## src/rtl/sdr_fifo_pkg.sv

```systemverilog
// Shared constants and helpers for the SDR sample FIFO.
//   DW_DEF / AW_DEF / AF_LEVEL_DEF : default data width, address width and
//                                    almost-full threshold.
//   ERR_*_BIT                      : bit positions of the sticky error flags
//                                    in the diagnostic error register.
//   fifo_depth()                   : number of entries for a given address width.
package sdr_fifo_pkg;

  localparam int DW_DEF       = 8;
  localparam int AW_DEF       = 4;
  localparam int AF_LEVEL_DEF = 12;

  // Diagnostic register map: error flag positions.
  localparam int ERR_OVF_BIT  = 0;
  localparam int ERR_UDF_BIT  = 1;
  localparam int ERR_W        = 2;

  function automatic int fifo_depth(input int aw);
    return 1 << aw;
  endfunction

endpackage

```

## src/rtl/sdr_fifo_ram.sv

```systemverilog
// Simple dual-port RAM: one write port, one registered read port.
// Ports:
//   clk_i, rst_i       : clock, asynchronous active-high reset (read register only)
//   we_i, waddr_i, wdata_i : write port
//   re_i, raddr_i      : read enable / address; data appears on rdata_o
//                        one clock later and holds while re_i is low
//   rdata_o            : registered read data
module sdr_fifo_ram
  import sdr_fifo_pkg::*;
#(
  parameter int DW = DW_DEF,
  parameter int AW = AW_DEF
) (
  input  logic          clk_i,
  input  logic          rst_i,
  input  logic          we_i,
  input  logic [AW-1:0] waddr_i,
  input  logic [DW-1:0] wdata_i,
  input  logic          re_i,
  input  logic [AW-1:0] raddr_i,
  output logic [DW-1:0] rdata_o
);

  localparam int DEPTH = fifo_depth(AW);

  // Storage has no reset so it stays inferable as RAM.
  logic [DW-1:0] mem_q [0:DEPTH-1];
  logic [DW-1:0] rdata_q;

  always_ff @(posedge clk_i) begin
    if (we_i) begin
      mem_q[waddr_i] <= wdata_i;
    end
  end

  // Output register resets to zero and holds between reads.
  always_ff @(posedge clk_i or posedge rst_i) begin
    if (rst_i) begin
      rdata_q <= '0;
    end else if (re_i) begin
      rdata_q <= mem_q[raddr_i];
    end
  end

  assign rdata_o = rdata_q;

endmodule

```

## src/rtl/sdr_sample_fifo.sv

```systemverilog
// Synchronous sample FIFO with registered occupancy and diagnostic flags.
// Optional feature macro: SDR_FIFO_PEAK_EN (adds peak_level high-water mark).
// Ports:
//   clk, rst            : clock, asynchronous active-high reset
//   wr_en, wr_data      : write request and data
//   rd_en               : read request
//   rd_data, rd_valid   : registered read data, one-cycle valid pulse
//   full, empty         : level == depth / level == 0
//   almost_full         : level >= AF_LEVEL
//   level               : occupancy 0..depth
//   overflow, underflow : sticky error flags, cleared by clr_err (set wins)
//   peak_level          : (SDR_FIFO_PEAK_EN only) highest level seen
module sdr_sample_fifo
  import sdr_fifo_pkg::*;
#(
  parameter int DW       = DW_DEF,
  parameter int AW       = AW_DEF,
  parameter int AF_LEVEL = AF_LEVEL_DEF
) (
  input  logic          clk,
  input  logic          rst,
  input  logic          wr_en,
  input  logic [DW-1:0] wr_data,
  input  logic          rd_en,
  input  logic          clr_err,
  output logic [DW-1:0] rd_data,
  output logic          rd_valid,
  output logic          full,
  output logic          empty,
  output logic          almost_full,
  output logic [AW:0]   level,
  output logic          overflow,
  output logic          underflow
`ifdef SDR_FIFO_PEAK_EN
  ,
  output logic [AW:0]   peak_level
`endif
);

  localparam int          DEPTH     = fifo_depth(AW);
  localparam logic [AW:0] DEPTH_LVL = (AW+1)'(DEPTH);
  localparam logic [AW:0] AF_LVL    = (AW+1)'(AF_LEVEL);

  logic [AW-1:0]    wr_ptr_q, rd_ptr_q;
  logic [AW:0]      level_q, level_d;
  logic             full_q, empty_q, af_q;
  logic             rd_valid_q;
  logic [ERR_W-1:0] err_q, err_d;
  logic             wr_acc, rd_acc;

  // Read is judged first: a write into a full FIFO is allowed only
  // when a read frees a slot in the same cycle.
  assign rd_acc = rd_en & ~empty_q;
  assign wr_acc = wr_en & (~full_q | rd_acc);

  assign level_d = level_q + {{AW{1'b0}}, wr_acc} - {{AW{1'b0}}, rd_acc};

  always_comb begin
    err_d = err_q;
    if (clr_err) begin
      err_d = '0;
    end
    // Error events override a coincident clear.
    if (wr_en & ~wr_acc) begin
      err_d[ERR_OVF_BIT] = 1'b1;
    end
    if (rd_en & ~rd_acc) begin
      err_d[ERR_UDF_BIT] = 1'b1;
    end
  end

  always_ff @(posedge clk or posedge rst) begin
    if (rst) begin
      wr_ptr_q   <= '0;
      rd_ptr_q   <= '0;
      level_q    <= '0;
      full_q     <= 1'b0;
      empty_q    <= 1'b1;
      af_q       <= 1'b0;
      rd_valid_q <= 1'b0;
      err_q      <= '0;
    end else begin
      if (wr_acc) begin
        wr_ptr_q <= wr_ptr_q + 1'b1;
      end
      if (rd_acc) begin
        rd_ptr_q <= rd_ptr_q + 1'b1;
      end
      level_q    <= level_d;
      // Flags come from the next level so they are exact after the edge.
      full_q     <= (level_d == DEPTH_LVL);
      empty_q    <= (level_d == '0);
      af_q       <= (level_d >= AF_LVL);
      rd_valid_q <= rd_acc;
      err_q      <= err_d;
    end
  end

  sdr_fifo_ram #(
    .DW (DW),
    .AW (AW)
  ) u_ram (
    .clk_i   (clk),
    .rst_i   (rst),
    .we_i    (wr_acc),
    .waddr_i (wr_ptr_q),
    .wdata_i (wr_data),
    .re_i    (rd_acc),
    .raddr_i (rd_ptr_q),
    .rdata_o (rd_data)
  );

`ifdef SDR_FIFO_PEAK_EN
  logic [AW:0] peak_q;

  always_ff @(posedge clk or posedge rst) begin
    if (rst) begin
      peak_q <= '0;
    end else if (clr_err) begin
      peak_q <= level_d;
    end else if (level_d > peak_q) begin
      peak_q <= level_d;
    end
  end

  assign peak_level = peak_q;
`endif

  assign rd_valid    = rd_valid_q;
  assign full        = full_q;
  assign empty       = empty_q;
  assign almost_full = af_q;
  assign level       = level_q;
  assign overflow    = err_q[ERR_OVF_BIT];
  assign underflow   = err_q[ERR_UDF_BIT];

endmodule

```

## config.mk

```make
export PLATFORM = ihp-sg13g2
export DESIGN_NAME = sdr_sample_fifo
export DESIGN_NICKNAME = d
export VERILOG_FILES = /design/src/rtl/sdr_fifo_pkg.sv /design/src/rtl/sdr_fifo_ram.sv /design/src/rtl/sdr_sample_fifo.sv
export SDC_FILE = /design/constraint.sdc
export NUM_CORES = 1
export LEC_CHECK = 0
export ABC_AREA = 0
export BUFFER_PORTS_ARGS = -buffer_cell sg13g2_buf_4
export CAP_MARGIN = 20
export CORE_MARGIN = 20
export CORE_UTILIZATION = 64
export CTS_CLUSTER_DIAMETER = 120
export CTS_CLUSTER_SIZE = 7
export DETAILED_ROUTE_END_ITERATION = 10
export GPL_TIMING_DRIVEN = 0
export PLACE_DENSITY_LB_ADDON = 0.2
export REMOVE_ABC_BUFFERS = 1
export SETUP_SLACK_MARGIN = 0.2
export SYNTH_ARGS = -nofsm -noshare
export SYNTH_HDL_FRONTEND = slang
export SYNTH_SLANG_ARGS = --single-unit
export TNS_END_PERCENT = 50
```

## constraint.sdc

```tcl
create_clock -name clk -period 3.48 [get_ports clk]
set_clock_uncertainty 0.2 [all_clocks]
set_input_delay 0.696 -clock clk [delete_from_list [all_inputs] [get_ports clk]]
set_output_delay 0.696 -clock clk [all_outputs]
set_load 0.01 [all_outputs]
```

==> metrics.txt, run 1 <==
# H-tree levels=5; via-per-instance ratio=~6.2; part of the power in the clock network=0.252; Detailed Routing Iterations Pass 1=4; fraction of layout instances using a drive strength above 1=0.113; number of max-fanout violations in the final report=1; kind of launch point of the worst setup path=input pin; # port buffers=31; non-filler cells, final=between 700 and 800; Core Area=~20000 sq um; final slew viol count=0; unrepaired setup endpoints after global routing=no; number of buffers added for setup after CTS=0; switching share of total power=0.219; wire length of the first global-routing pass=between 30000 and 40000 microns; TAP cells=0; register-to-register setup slack=between 600 and 700 ps; horizontal die dimension=approximately 180 microns; Period minus WS final=slightly above 3000 ps; starting density of the core=0.658; crit-path max FO=8; length of routed Metal4 wiring=1170 microns; register bit count reported by yosys=155; depth of the worst hold-timing path=2; clock latency at the later pin of the worst-skew pair=370 ps; cell count after synthesis=between 500 and 600; proportion of power drawn by combinational gates=0.245; worst r2r dst=u_ram.mem_q[14][4]; placed cell count=690; Tcrit/Tclk final=0.875; Final TNS setup=0 ps; sequential group share of total power=0.503; cell-internal power=6.08 mW; mean routed wirelength per cell=31.1 microns; wire length after detailed routing=~23000 microns; Endpoint, Worst Hold=err_q[0]; combined global-route utilization of all metal layers=0.0953; clock-pin transition on the worst setup and hold timing paths=roughly 20 ps; net load switching power=~1.7 mW; R2R depth=8; type of the worst setup path=input pin to register; required time worst endpoint=between 3000 and 4000 ps; number of instances resized during post-cts repair=0; critical hold path startpoint=err_q[0]; sum of routed wire segments on Metal2=approximately 12000 microns; clock root buffer=buf_8; total via count in the routed design=between 4k and 5k; upper clock frequency limit=329 MHz; number of max-capacitance violations reported=0; result of the run=finished, violations left; antenna violations before repair=0; critical register-to-register path startpoint=empty; P per Cell Area=just under 500 nW/um^2; slew at the pin closest to its max-slew limit=~1200 ps; warnings from Yosys=1; worst min-delay path category=register to register; number of antenna repair diodes=0; maximum clock path buffer count=3; post-detailed-placement half-perimeter wirelength=around 16000 microns; num ports=32; relative max-transition margin=0.508; failing checks=max-fanout violations; clock sink count=between 150 and 200; wire length on Metal3=10100 microns; area added between synthesis and finish=20.8%; pin count of the biggest net entering global routing=17; mean post-synth cell area=around 24 sq um; post-detailed-route count of antenna-violating nets=0; number of global-route vias before repair=between 4k and 5k; DRC=0; distinct cell type count after synthesis=30; Net count, final=754; First DRT Iteration DRCs=between 200 and 300; die extent in y=about 180 microns; number of filler cells placed in the layout=~680; synthesized area=roughly 13000 sq um; count of standard-cell rows=37; RD Place Congestion=approximately 0.49; GR Overflow Total=0; peak supply drop=~4.2 mV; endpoint class of the critical path=register; CTS tree=done; WP data arrival=slightly above 3000 ps; total setup violations reported at the end of the flow=0; standby leakage power=slightly below 400 nW; sequential-to-total area share from yosys stat=0.579; Hold Fails Final Rpt=0; total clock buffers created by CTS=49; count of hold buffers inserted by post-cts repair=0; total die area=33500 sq um
## state kept, by name, summed over array words and instances (netlist names)
name,cells
err_q,2
rd_valid,1
u_ram.rdata_o,8
rd_ptr_q,4
almost_full,1
level,5
u_ram.mem_q,128
empty,1
wr_ptr_q,4
full,1
## per-layer routing
| metal | share of wire | vias to the layer above | GRT usage |
|---|---|---|---|
| Metal3 | 0.44 | 122 | 0.149 |
| Metal1 | - | 2334 | - |
| Metal4 | 0.051 | 0 | 0.00363 |
| Metal5 | 0 | - | 0 |
| Metal2 | 0.51 | 2167 | 0.240 |
## logic make-up (layout without fill, tap and decap cells)
family	after synthesis	in the layout	share of synthesized area
flip-flops	155	155	0.579
AO/OA/AOI/OAI	31	31	0.0225
XOR/XNOR	12	12	0.0133
other	1	128	0.000553
AND/OR/NAND/NOR	107	107	0.0719
buffers and inverters	66	144	0.0452
multiplexers	167	167	0.268
## synthesized netlist by cell type (all sizes together)
| master | n | area, sq um |
|---|---|---|
| a21o | 2 | 25.4 |
| a21oi | 13 | 118 |
| a22oi | 4 | 43.4 |
| and2 | 6 | 54.4 |
| buf | 56 | 533 |
| dfrbpq | 155 | 7590 |
| inv | 10 | 59.9 |
| mux2 | 143 | 2590 |
| mux4 | 24 | 914 |
| nand2 | 14 | 105 |
| nand2b | 15 | 136 |
| nand3 | 9 | 81.6 |
| nand3b | 2 | 25.4 |
| nand4 | 5 | 54.4 |
| nor2 | 32 | 232 |
| nor2b | 4 | 36.3 |
| nor3 | 6 | 68.9 |
| nor4 | 8 | 87.1 |
| o21ai | 12 | 109 |
| or2 | 4 | 36.3 |
| or3 | 2 | 25.4 |
| tiehi | 1 | 7.26 |
| xnor2 | 11 | 160 |
| xor2 | 1 | 14.5 |
## placed cells by master, fill, tap and decap left out, types with 9 or more instances in the layout
master	instances
buf_1	49
tiehi	128
nor2_1	32
nand3_1	9
mux2_1	143
o21ai_1	12
buf_8	33
nand2b_1	15
dfrbpq_1	155
inv_1	14
nand2_1	13
xnor2_1	11
buf_16	16
mux4_1	24
a21oi_1	13
buf_4	31
## how the worst max path moves through the flow
stage | startpoint | to | slack, ps | depth (start not counted)
after CTS | rd_en | u_ram.mem_q[14][3] | 360 | 9
after global routing | rd_en | u_ram.mem_q[14][3] | 220 | 9
after floorplan | rd_en | u_ram.mem_q[12][0] | 1160 | 5
after detailed placement | rd_en | u_ram.mem_q[14][4] | 20 | 9
after global placement | rd_en | u_ram.mem_q[14][3] | 280 | 6
final | rd_en | u_ram.mem_q[14][4] | 440 | 9
## critical path, cell delays in order
cell and delay [ps]:
buf_4 70, nand2_2 40, buf_1 130, buf_1 200, inv_4 50, buf_1 200
o21ai_1 310, nor4_1 1030, mux2_1 340
## per-stage QoR
step	area [sq um]	total power, mW	hold slack [ps]	worst slack [ps]	util
after floorplan	13500	5.25	91.4	1160	-
after global placement	14000	5.74	86.1	283	0.700
after detailed placement	14300	5.80	99.2	22.8	0.718
after CTS	15800	7.80	116	355	0.795
after global routing	15800	8.09	124	224	0.795
final	15800	7.78	114	436	0.795
## power groups by stage
stage               registers (mW)  clock network (mW)  logic [mW]
floorplan                     3.95                   0        1.30
global placement              4.08                   0        1.66
detailed placement            3.92                   0        1.88
CTS                           3.91                1.97        1.92
global route                  3.97                2.05        2.07
finish                        3.92                1.96        1.91
## final cells by class
cell class	instances	area, sq um	share of cell area
sequential	155	7590	0.479
multi-input combinational	317	4920	0.311
clock buffer	49	1500	0.0949
tie	128	929	0.0586
timing repair buffer	80	806	0.0509
inverter	10	59.9	0.00378
clock inverter	5	27.2	0.00172
(Power assumes the default switching activity.)
==> run 2: changes to the inputs <==
--- a/config.mk
+++ b/config.mk
@@ -13,7 +13,7 @@
 export CTS_CLUSTER_DIAMETER = 120
 export CTS_CLUSTER_SIZE = 7
 export DETAILED_ROUTE_END_ITERATION = 10
-export GPL_TIMING_DRIVEN = 0
+export GPL_TIMING_DRIVEN = 1
 export PLACE_DENSITY_LB_ADDON = 0.2
 export REMOVE_ABC_BUFFERS = 1
 export SETUP_SLACK_MARGIN = 0.2
==> run 2 against run 1 <==
Cell count decreased by 0.54%. Via count is 3.0% lower. Utilization is 0.15 points lower. Sequential power is essentially flat. Routed wire length is 6.4% lower. Maximum frequency increased by 46%. Total power fell by 0.36%. Worst hold slack worse by 14 ps. Clock-buffer cell count unchanged. The run still ends with max-fanout violations unresolved.
==> metrics.txt, run 2 (synthesis gave the netlist of run 1 again) <==
WP data arrival=2130 ps (was 3080 ps); TAP cells=0 (unchanged); unrepaired setup endpoints after global routing=no (unchanged); post-detailed-route count of antenna-violating nets=0 (unchanged); number of antenna repair diodes=0 (unchanged); total die area=33500 sq um (unchanged); slew at the pin closest to its max-slew limit=472 ps (was 1230 ps); critical register-to-register path startpoint=rd_ptr_q[0] (was empty); kind of launch point of the worst setup path=input pin (unchanged); Final TNS setup=0 ps (unchanged); cell-internal power=6.07 mW (was 6.08 mW); pin count of the biggest net entering global routing=17 (unchanged); num ports=32 (unchanged); Period minus WS final=2090 ps (was 3040 ps); type of the worst setup path=input pin to register (unchanged); clock-pin transition on the worst setup and hold timing paths=20 ps (about the same); standby leakage power=398 nW (was 394 nW); commonest cells after routing, fill and taps aside=155 x dfrbpq_1, 143 x mux2_1, 128 x tiehi (unchanged); mean routed wirelength per cell=29.3 microns (was 31.1 microns); count of standard-cell rows=37 (unchanged); R2R depth=6 (was 8); peak supply drop=4.31 mV (was 4.22 mV); P per Cell Area=491 nW/um^2 (about the same); maximum clock path buffer count=3 (unchanged); # port buffers=31 (unchanged); RD Place Congestion=0.496 (was 0.491); number of max-capacitance violations reported=0 (unchanged); clock sink count=155 (unchanged); Tcrit/Tclk final=0.601 (was 0.875); net load switching power=1.69 mW (was 1.71 mW); CTS tree=done (unchanged); fraction of layout instances using a drive strength above 1=0.114 (was 0.113); GR Overflow Total=0 (unchanged); worst r2r dst=u_ram.rdata_o[7] (was u_ram.mem_q[14][4]); number of buffers added for setup after CTS=0 (unchanged); CP startpoint=rd_en (unchanged); Detailed Routing Iterations Pass 1=4 (unchanged); area added between synthesis and finish=20.6% (was 20.8%); crit-path max FO=8 (unchanged); starting density of the core=0.658 (unchanged); total via count in the routed design=4486 (was 4623); relative max-transition margin=0.812 (was 0.508); worst min-delay path category=register to register (unchanged); First DRT Iteration DRCs=162 (was 259); number of max-fanout violations in the final report=1 (unchanged); proportion of power drawn by combinational gates=0.240 (was 0.245); total clock buffers created by CTS=49 (unchanged); Net count, final=750 (was 754); number of global-route vias before repair=4993 (was 4950); sequential group share of total power=0.507 (was 0.503); horizontal die dimension=183 microns (unchanged); DRC=0 (unchanged); part of the power in the clock network=0.253 (was 0.252); die extent in y=183 microns (unchanged); wire length after detailed routing=21700 microns (was 23100 microns); endpoint class of the critical path=register (unchanged); Core Area=19900 sq um (unchanged); depth of the worst hold-timing path=2 (unchanged); clock latency at the later pin of the worst-skew pair=360 ps (was 370 ps); critical hold path startpoint=err_q[0] (unchanged); commonest non-fill, non-tap cell in the layout=dfrbpq_1 (unchanged); register-to-register setup slack=1580 ps (was 630 ps); failing checks=max-fanout violations (unchanged); Hold Fails Final Rpt=0 (unchanged); # H-tree levels=5 (unchanged); Endpoint, Worst Hold=err_q[0] (unchanged); antenna violations before repair=0 (unchanged); upper clock frequency limit=478 MHz (was 329 MHz); clock root buffer=buf_8 (unchanged); total setup violations reported at the end of the flow=0 (unchanged); required time worst endpoint=3520 ps (was 3510 ps); register with the most flip-flops=u_ram.mem_q (unchanged); switching share of total power=0.218 (was 0.219); final slew viol count=0 (unchanged); number of instances resized during post-cts repair=0 (unchanged); count of hold buffers inserted by post-cts repair=0 (unchanged); number of flip-flops in the largest register=128 (unchanged); via-per-instance ratio=6.06 (was 6.21); combined global-route utilization of all metal layers=0.0897 (was 0.0953); wire length of the first global-routing pass=34500 microns (was 36100 microns); post-detailed-placement half-perimeter wirelength=15600 microns (was 16200 microns); post-route total power=7.76 mW (was 7.78 mW); result of the run=finished, violations left (unchanged)
-- run 2: changes by cell type in the layout (fill, tap and decap cells not counted) --
cell / previous run / this run
buf_1: 49 / 45
-- run 2: cell type report --
| cell class | instances | area [sq um] |
|---|---|---|
| fillers | 670 | 4130 |
| clock inverters | 5 | 27.2 |
| repair buffers | 76 | 777 |
| clock buffers | 49 | 1500 |
| tie cells | 128 | 929 |
| inverters | 10 | 59.9 |
| multi-input cells | 317 | 4920 |
| flip-flops and latches | 155 | 7590 |
-- run 2: worst max-delay path, stage by stage --
cell,delay (ps)
buf_4,70
nand2_2,110
inv_4,60
o21ai_1,220
nor4_1,450
buf_1,310
mux2_1,210
-- run 2: worst max-delay path by stage --
| stage | end | slack, ps | cells past startpoint |
|---|---|---|---|
| after floorplan | u_ram.mem_q[12][0] | 1160 | 5 |
| after global placement | u_ram.mem_q[14][0] | 1080 | 7 |
| after detailed placement | u_ram.mem_q[14][6] | 1070 | 7 |
| after CTS | u_ram.mem_q[14][4] | 1420 | 7 |
| after global routing | u_ram.mem_q[14][4] | 1290 | 7 |
| final | u_ram.mem_q[14][0] | 1390 | 7 |
-- run 2: metrics by stage --
stage                     cells  setup slack (ps)  hold WS, ps  cell area, sq um   util
final                       740              1390          100             15800  0.793
after global routing        740              1290          121             15800  0.793
after CTS                   740              1420          103             15800  0.793
after detailed placement    686              1070         93.5             14300  0.716
after floorplan             610              1160         91.4             13500      -
after global placement      686              1080         86.4             14300  0.716
-- run 2: power by group through the flow --
stage	clock network, mW	logic (mW)	registers [mW]
2_1_floorplan	0	1.30	3.95
3_3_place_gp	0	1.78	3.92
5_1_grt	2.05	2.02	4.00
4_1_cts	1.97	1.86	3.94
3_5_place_dp	0	1.84	3.95
6_report	1.96	1.86	3.94
-- run 2: routing by layer --
metal	vias to the layer above	GRT usage	part of all wire	wire, microns
Metal1	2317	-	-	-
Metal2	2098	0.224	0.53	11500
Metal3	71	0.143	0.44	9640
Metal4	0	0.00202	0.025	531
Metal5	-	0	0	0
==> run 3: changes to the inputs <==
--- a/config.mk
+++ b/config.mk
@@ -9,7 +9,7 @@
 export BUFFER_PORTS_ARGS = -buffer_cell sg13g2_buf_4
 export CAP_MARGIN = 20
 export CORE_MARGIN = 20
-export CORE_UTILIZATION = 64
+export CORE_UTILIZATION = 54
 export CTS_CLUSTER_DIAMETER = 120
 export CTS_CLUSTER_SIZE = 7
 export DETAILED_ROUTE_END_ITERATION = 10
==> constraint.sdc (replaced) <==
create_clock -name clk -period 1.8 [get_ports clk]
set_clock_uncertainty 0.2 [all_clocks]
set_input_delay 0.36 -clock clk [delete_from_list [all_inputs] [get_ports clk]]
set_output_delay 0.36 -clock clk [all_outputs]
set_load 0.01 [all_outputs]
==> run 3 against run 2 <==
Via count fell by 0.62%. Critical path type is now register to register. Total power up 94%. Global-route usage is 1.2 points lower. The flow still finishes with violations (max-fanout violations). Highest routed layer unchanged. Utilization is 10 points lower. Worst setup slack worse by 1100 ps. Clock-buffer cell count is the same. Die area up 14%. Register-to-register slack lost 1300 ps. Sequential share of layout area decreased by 1.4 points. Cell count increased by 3.8%. Critical endpoint is now u_ram.mem_q[8][2]. Non-clock buffer count up 28.
==> metrics.txt, run 3 (synthesis gave the netlist of run 1 again) <==
number of antenna repair diodes=0 (unchanged); antenna violations before repair=0 (unchanged); GR Overflow Total=0 (unchanged); total die area=38400 sq um (was 33500 sq um); final std cell area, no fill=16300 sq um (was 15800 sq um); part of the power in the clock network=0.253 (about the same); net load switching power=3.22 mW (was 1.69 mW); final slew viol count=0 (unchanged); wire length after detailed routing=21600 microns (was 21700 microns); kind of launch point of the worst setup path=register (was input pin); register with the most flip-flops=u_ram.mem_q (unchanged); number of filler cells placed in the layout=992 (was 670); wire length of the first global-routing pass=34100 microns (was 34500 microns); relative max-transition margin=0.889 (was 0.812); result of the run=finished, violations left (unchanged); standby leakage power=589 nW (was 398 nW); clock root buffer=buf_8 (unchanged); fraction of layout instances using a drive strength above 1=0.142 (was 0.114); P per Cell Area=923 nW/um^2 (was 491 nW/um^2); slew at the pin closest to its max-slew limit=277 ps (was 472 ps); Net count, final=778 (was 750); mean routed wirelength per cell=28.1 microns (was 29.3 microns); clock-pin transition on the worst setup and hold timing paths=30 ps (was 20 ps); pin count of the biggest net entering global routing=17 (unchanged); die extent in y=196 microns (was 183 microns); clock latency at the later pin of the worst-skew pair=370 ps (was 360 ps); TAP cells=0 (unchanged); type of the worst setup path=register to register (was input pin to register); post-detailed-placement half-perimeter wirelength=15500 microns (was 15600 microns); number of flip-flops in the largest register=128 (unchanged); number of global-route vias before repair=4949 (was 4993); crit-path max FO=8 (unchanged); endpoint class of the critical path=register (unchanged); number of max-capacitance violations reported=0 (unchanged); peak per-stage delay on the critical path=290 ps (was 450 ps); total via count in the routed design=4458 (was 4486); worst min-delay path category=input pin to register (was register to register); Core Area=23500 sq um (was 19900 sq um); total clock buffers created by CTS=49 (unchanged); Tcrit/Tclk final=0.836; CTS tree=done (unchanged); sequential group share of total power=0.505 (was 0.507); unrepaired setup endpoints after global routing=yes (was no); cell-internal power=11.8 mW (was 6.07 mW); worst path cell trace=nand2_2 -> inv_4 -> o21ai_1 -> buf_4 -> nor3_1 -> and2_1 -> mux2_1 (was buf_4 -> nand2_2 -> inv_4 -> o21ai_1 -> nor4_1 -> buf_1 -> mux2_1); proportion of power drawn by combinational gates=0.242 (was 0.240); number of max-fanout violations in the final report=1 (unchanged); peak supply drop=8.41 mV (was 4.31 mV); combined global-route utilization of all metal layers=0.0773 (was 0.0897); RD Place Congestion=0.501 (was 0.496); upper clock frequency limit=about 660 MHz; commonest cells after routing, fill and taps aside=155 x dfrbpq_1, 143 x mux2_1, 128 x tiehi (unchanged); DRC=0 (unchanged); clock sink count=155 (unchanged); number of buffers added for setup after CTS=0 (unchanged); Hold Fails Final Rpt=0 (unchanged); horizontal die dimension=196 microns (was 183 microns); Detailed Routing Iterations Pass 1=4 (unchanged); total setup violations reported at the end of the flow=0 (unchanged); num ports=32 (unchanged); required time worst endpoint=1850 ps (was 3520 ps); First DRT Iteration DRCs=169 (was 162); post-detailed-route count of antenna-violating nets=0 (unchanged); # H-tree levels=5 (unchanged); starting density of the core=0.558 (was 0.658); Final TNS setup=0 ps (unchanged); post-placement cell area=14600 sq um (was 14300 sq um); area added between synthesis and finish=24.1% (was 20.6%); slowest cell on the critical path=and2_1 (was nor4_1); count of standard-cell rows=40 (was 37); commonest non-fill, non-tap cell in the layout=dfrbpq_1 (unchanged); WP data arrival=1550 ps (was 2130 ps); Period minus WS final=1500 ps; failing checks=max-fanout violations (unchanged); via-per-instance ratio=5.80 (was 6.06); # port buffers=31 (unchanged); switching share of total power=0.214 (was 0.218); maximum clock path buffer count=3 (unchanged)
==> run 3: cell types whose count changed in the layout (fill, tap and decap cells not counted) <==
cell	delta
dlygate4sd3_1	+10
buf_1	-6
buf_4	+9
nor4_1	-1
buf_2	+10
nor4_2	+1
buf_8	+5
==> run 3: path summary, 6_finish.rpt <==
path,cells after the start,end,slack [ps],startpoint
max in group asynchronous,3,u_ram.rdata_o[6],910,rst
worst min-delay path,4,level[1],80,wr_en
min in group asynchronous,2,wr_ptr_q[3],170,rst
worst min register to register,2,u_ram.rdata_o[4],110,u_ram.rdata_o[4]
worst max-delay path,7,u_ram.mem_q[8][2],300,empty
worst max register to register,7,u_ram.mem_q[8][2],300,empty
==> run 3: area by class of cell <==
cell class	instances	area (sq um)	share of cell area
Clock buffer	49	1500	0.0924
Clock inverter	5	27.2	0.00167
Inverter	10	59.9	0.00368
Multi-Input combinational cell	317	4930	0.303
Sequential cell	155	7590	0.466
Tie cell	128	929	0.0571
Timing Repair Buffer	104	1240	0.0759
==> run 3: routing by layer <==
metal   wire length (microns)  vias up  part of all wire  GRT usage
Metal5                      0        -                 0          0
Metal4                    306        0             0.014   0.000690
Metal3                   9640       51              0.45      0.124
Metal2                  11700     2032              0.54      0.192
Metal1                      -     2375                 -          -
==> run 3: worst max-delay path, delay by kind of cell (launching register included) <==
kind,cells,cell delay (ps)
AND/OR/NAND/NOR,3,530
multiplexers,1,220
flip-flops,1,200
buffers and inverters,2,160
AO/OA/AOI/OAI,1,70
==> run 3: timing repair <==
item                       4_1_cts  5_1_grt
setup endpoints to repair        0       14
hold buffers                     7        3
hold endpoints to repair         8        6
gates resized for setup          0        2
==> run 3: stage by stage <==
stage / setup WS (ps) / total power [mW] / utilization / hold WS, ps / instances
4_1_cts: 256 / 15.1 / 0.690 / 0.859 / 765
2_1_floorplan: -189 / 10.2 / - / 91.4 / 610
5_1_grt: 186 / 15.7 / 0.692 / 62.9 / 768
3_3_place_gp: 69.4 / 11.1 / 0.620 / 84.4 / 704
3_5_place_dp: 58.6 / 11.3 / 0.620 / 99.4 / 704
6_report: 295 / 15.0 / 0.692 / 84.1 / 768
==> run 3: power groups by stage <==
stage	Clock (mW)	Combinational [mW]	Sequential [mW]
after global placement	0	3.54	7.59
final	3.80	3.64	7.59
after CTS	3.84	3.67	7.61
after global routing	4.01	3.95	7.73
after detailed placement	0	3.62	7.64
after floorplan	0	2.52	7.64
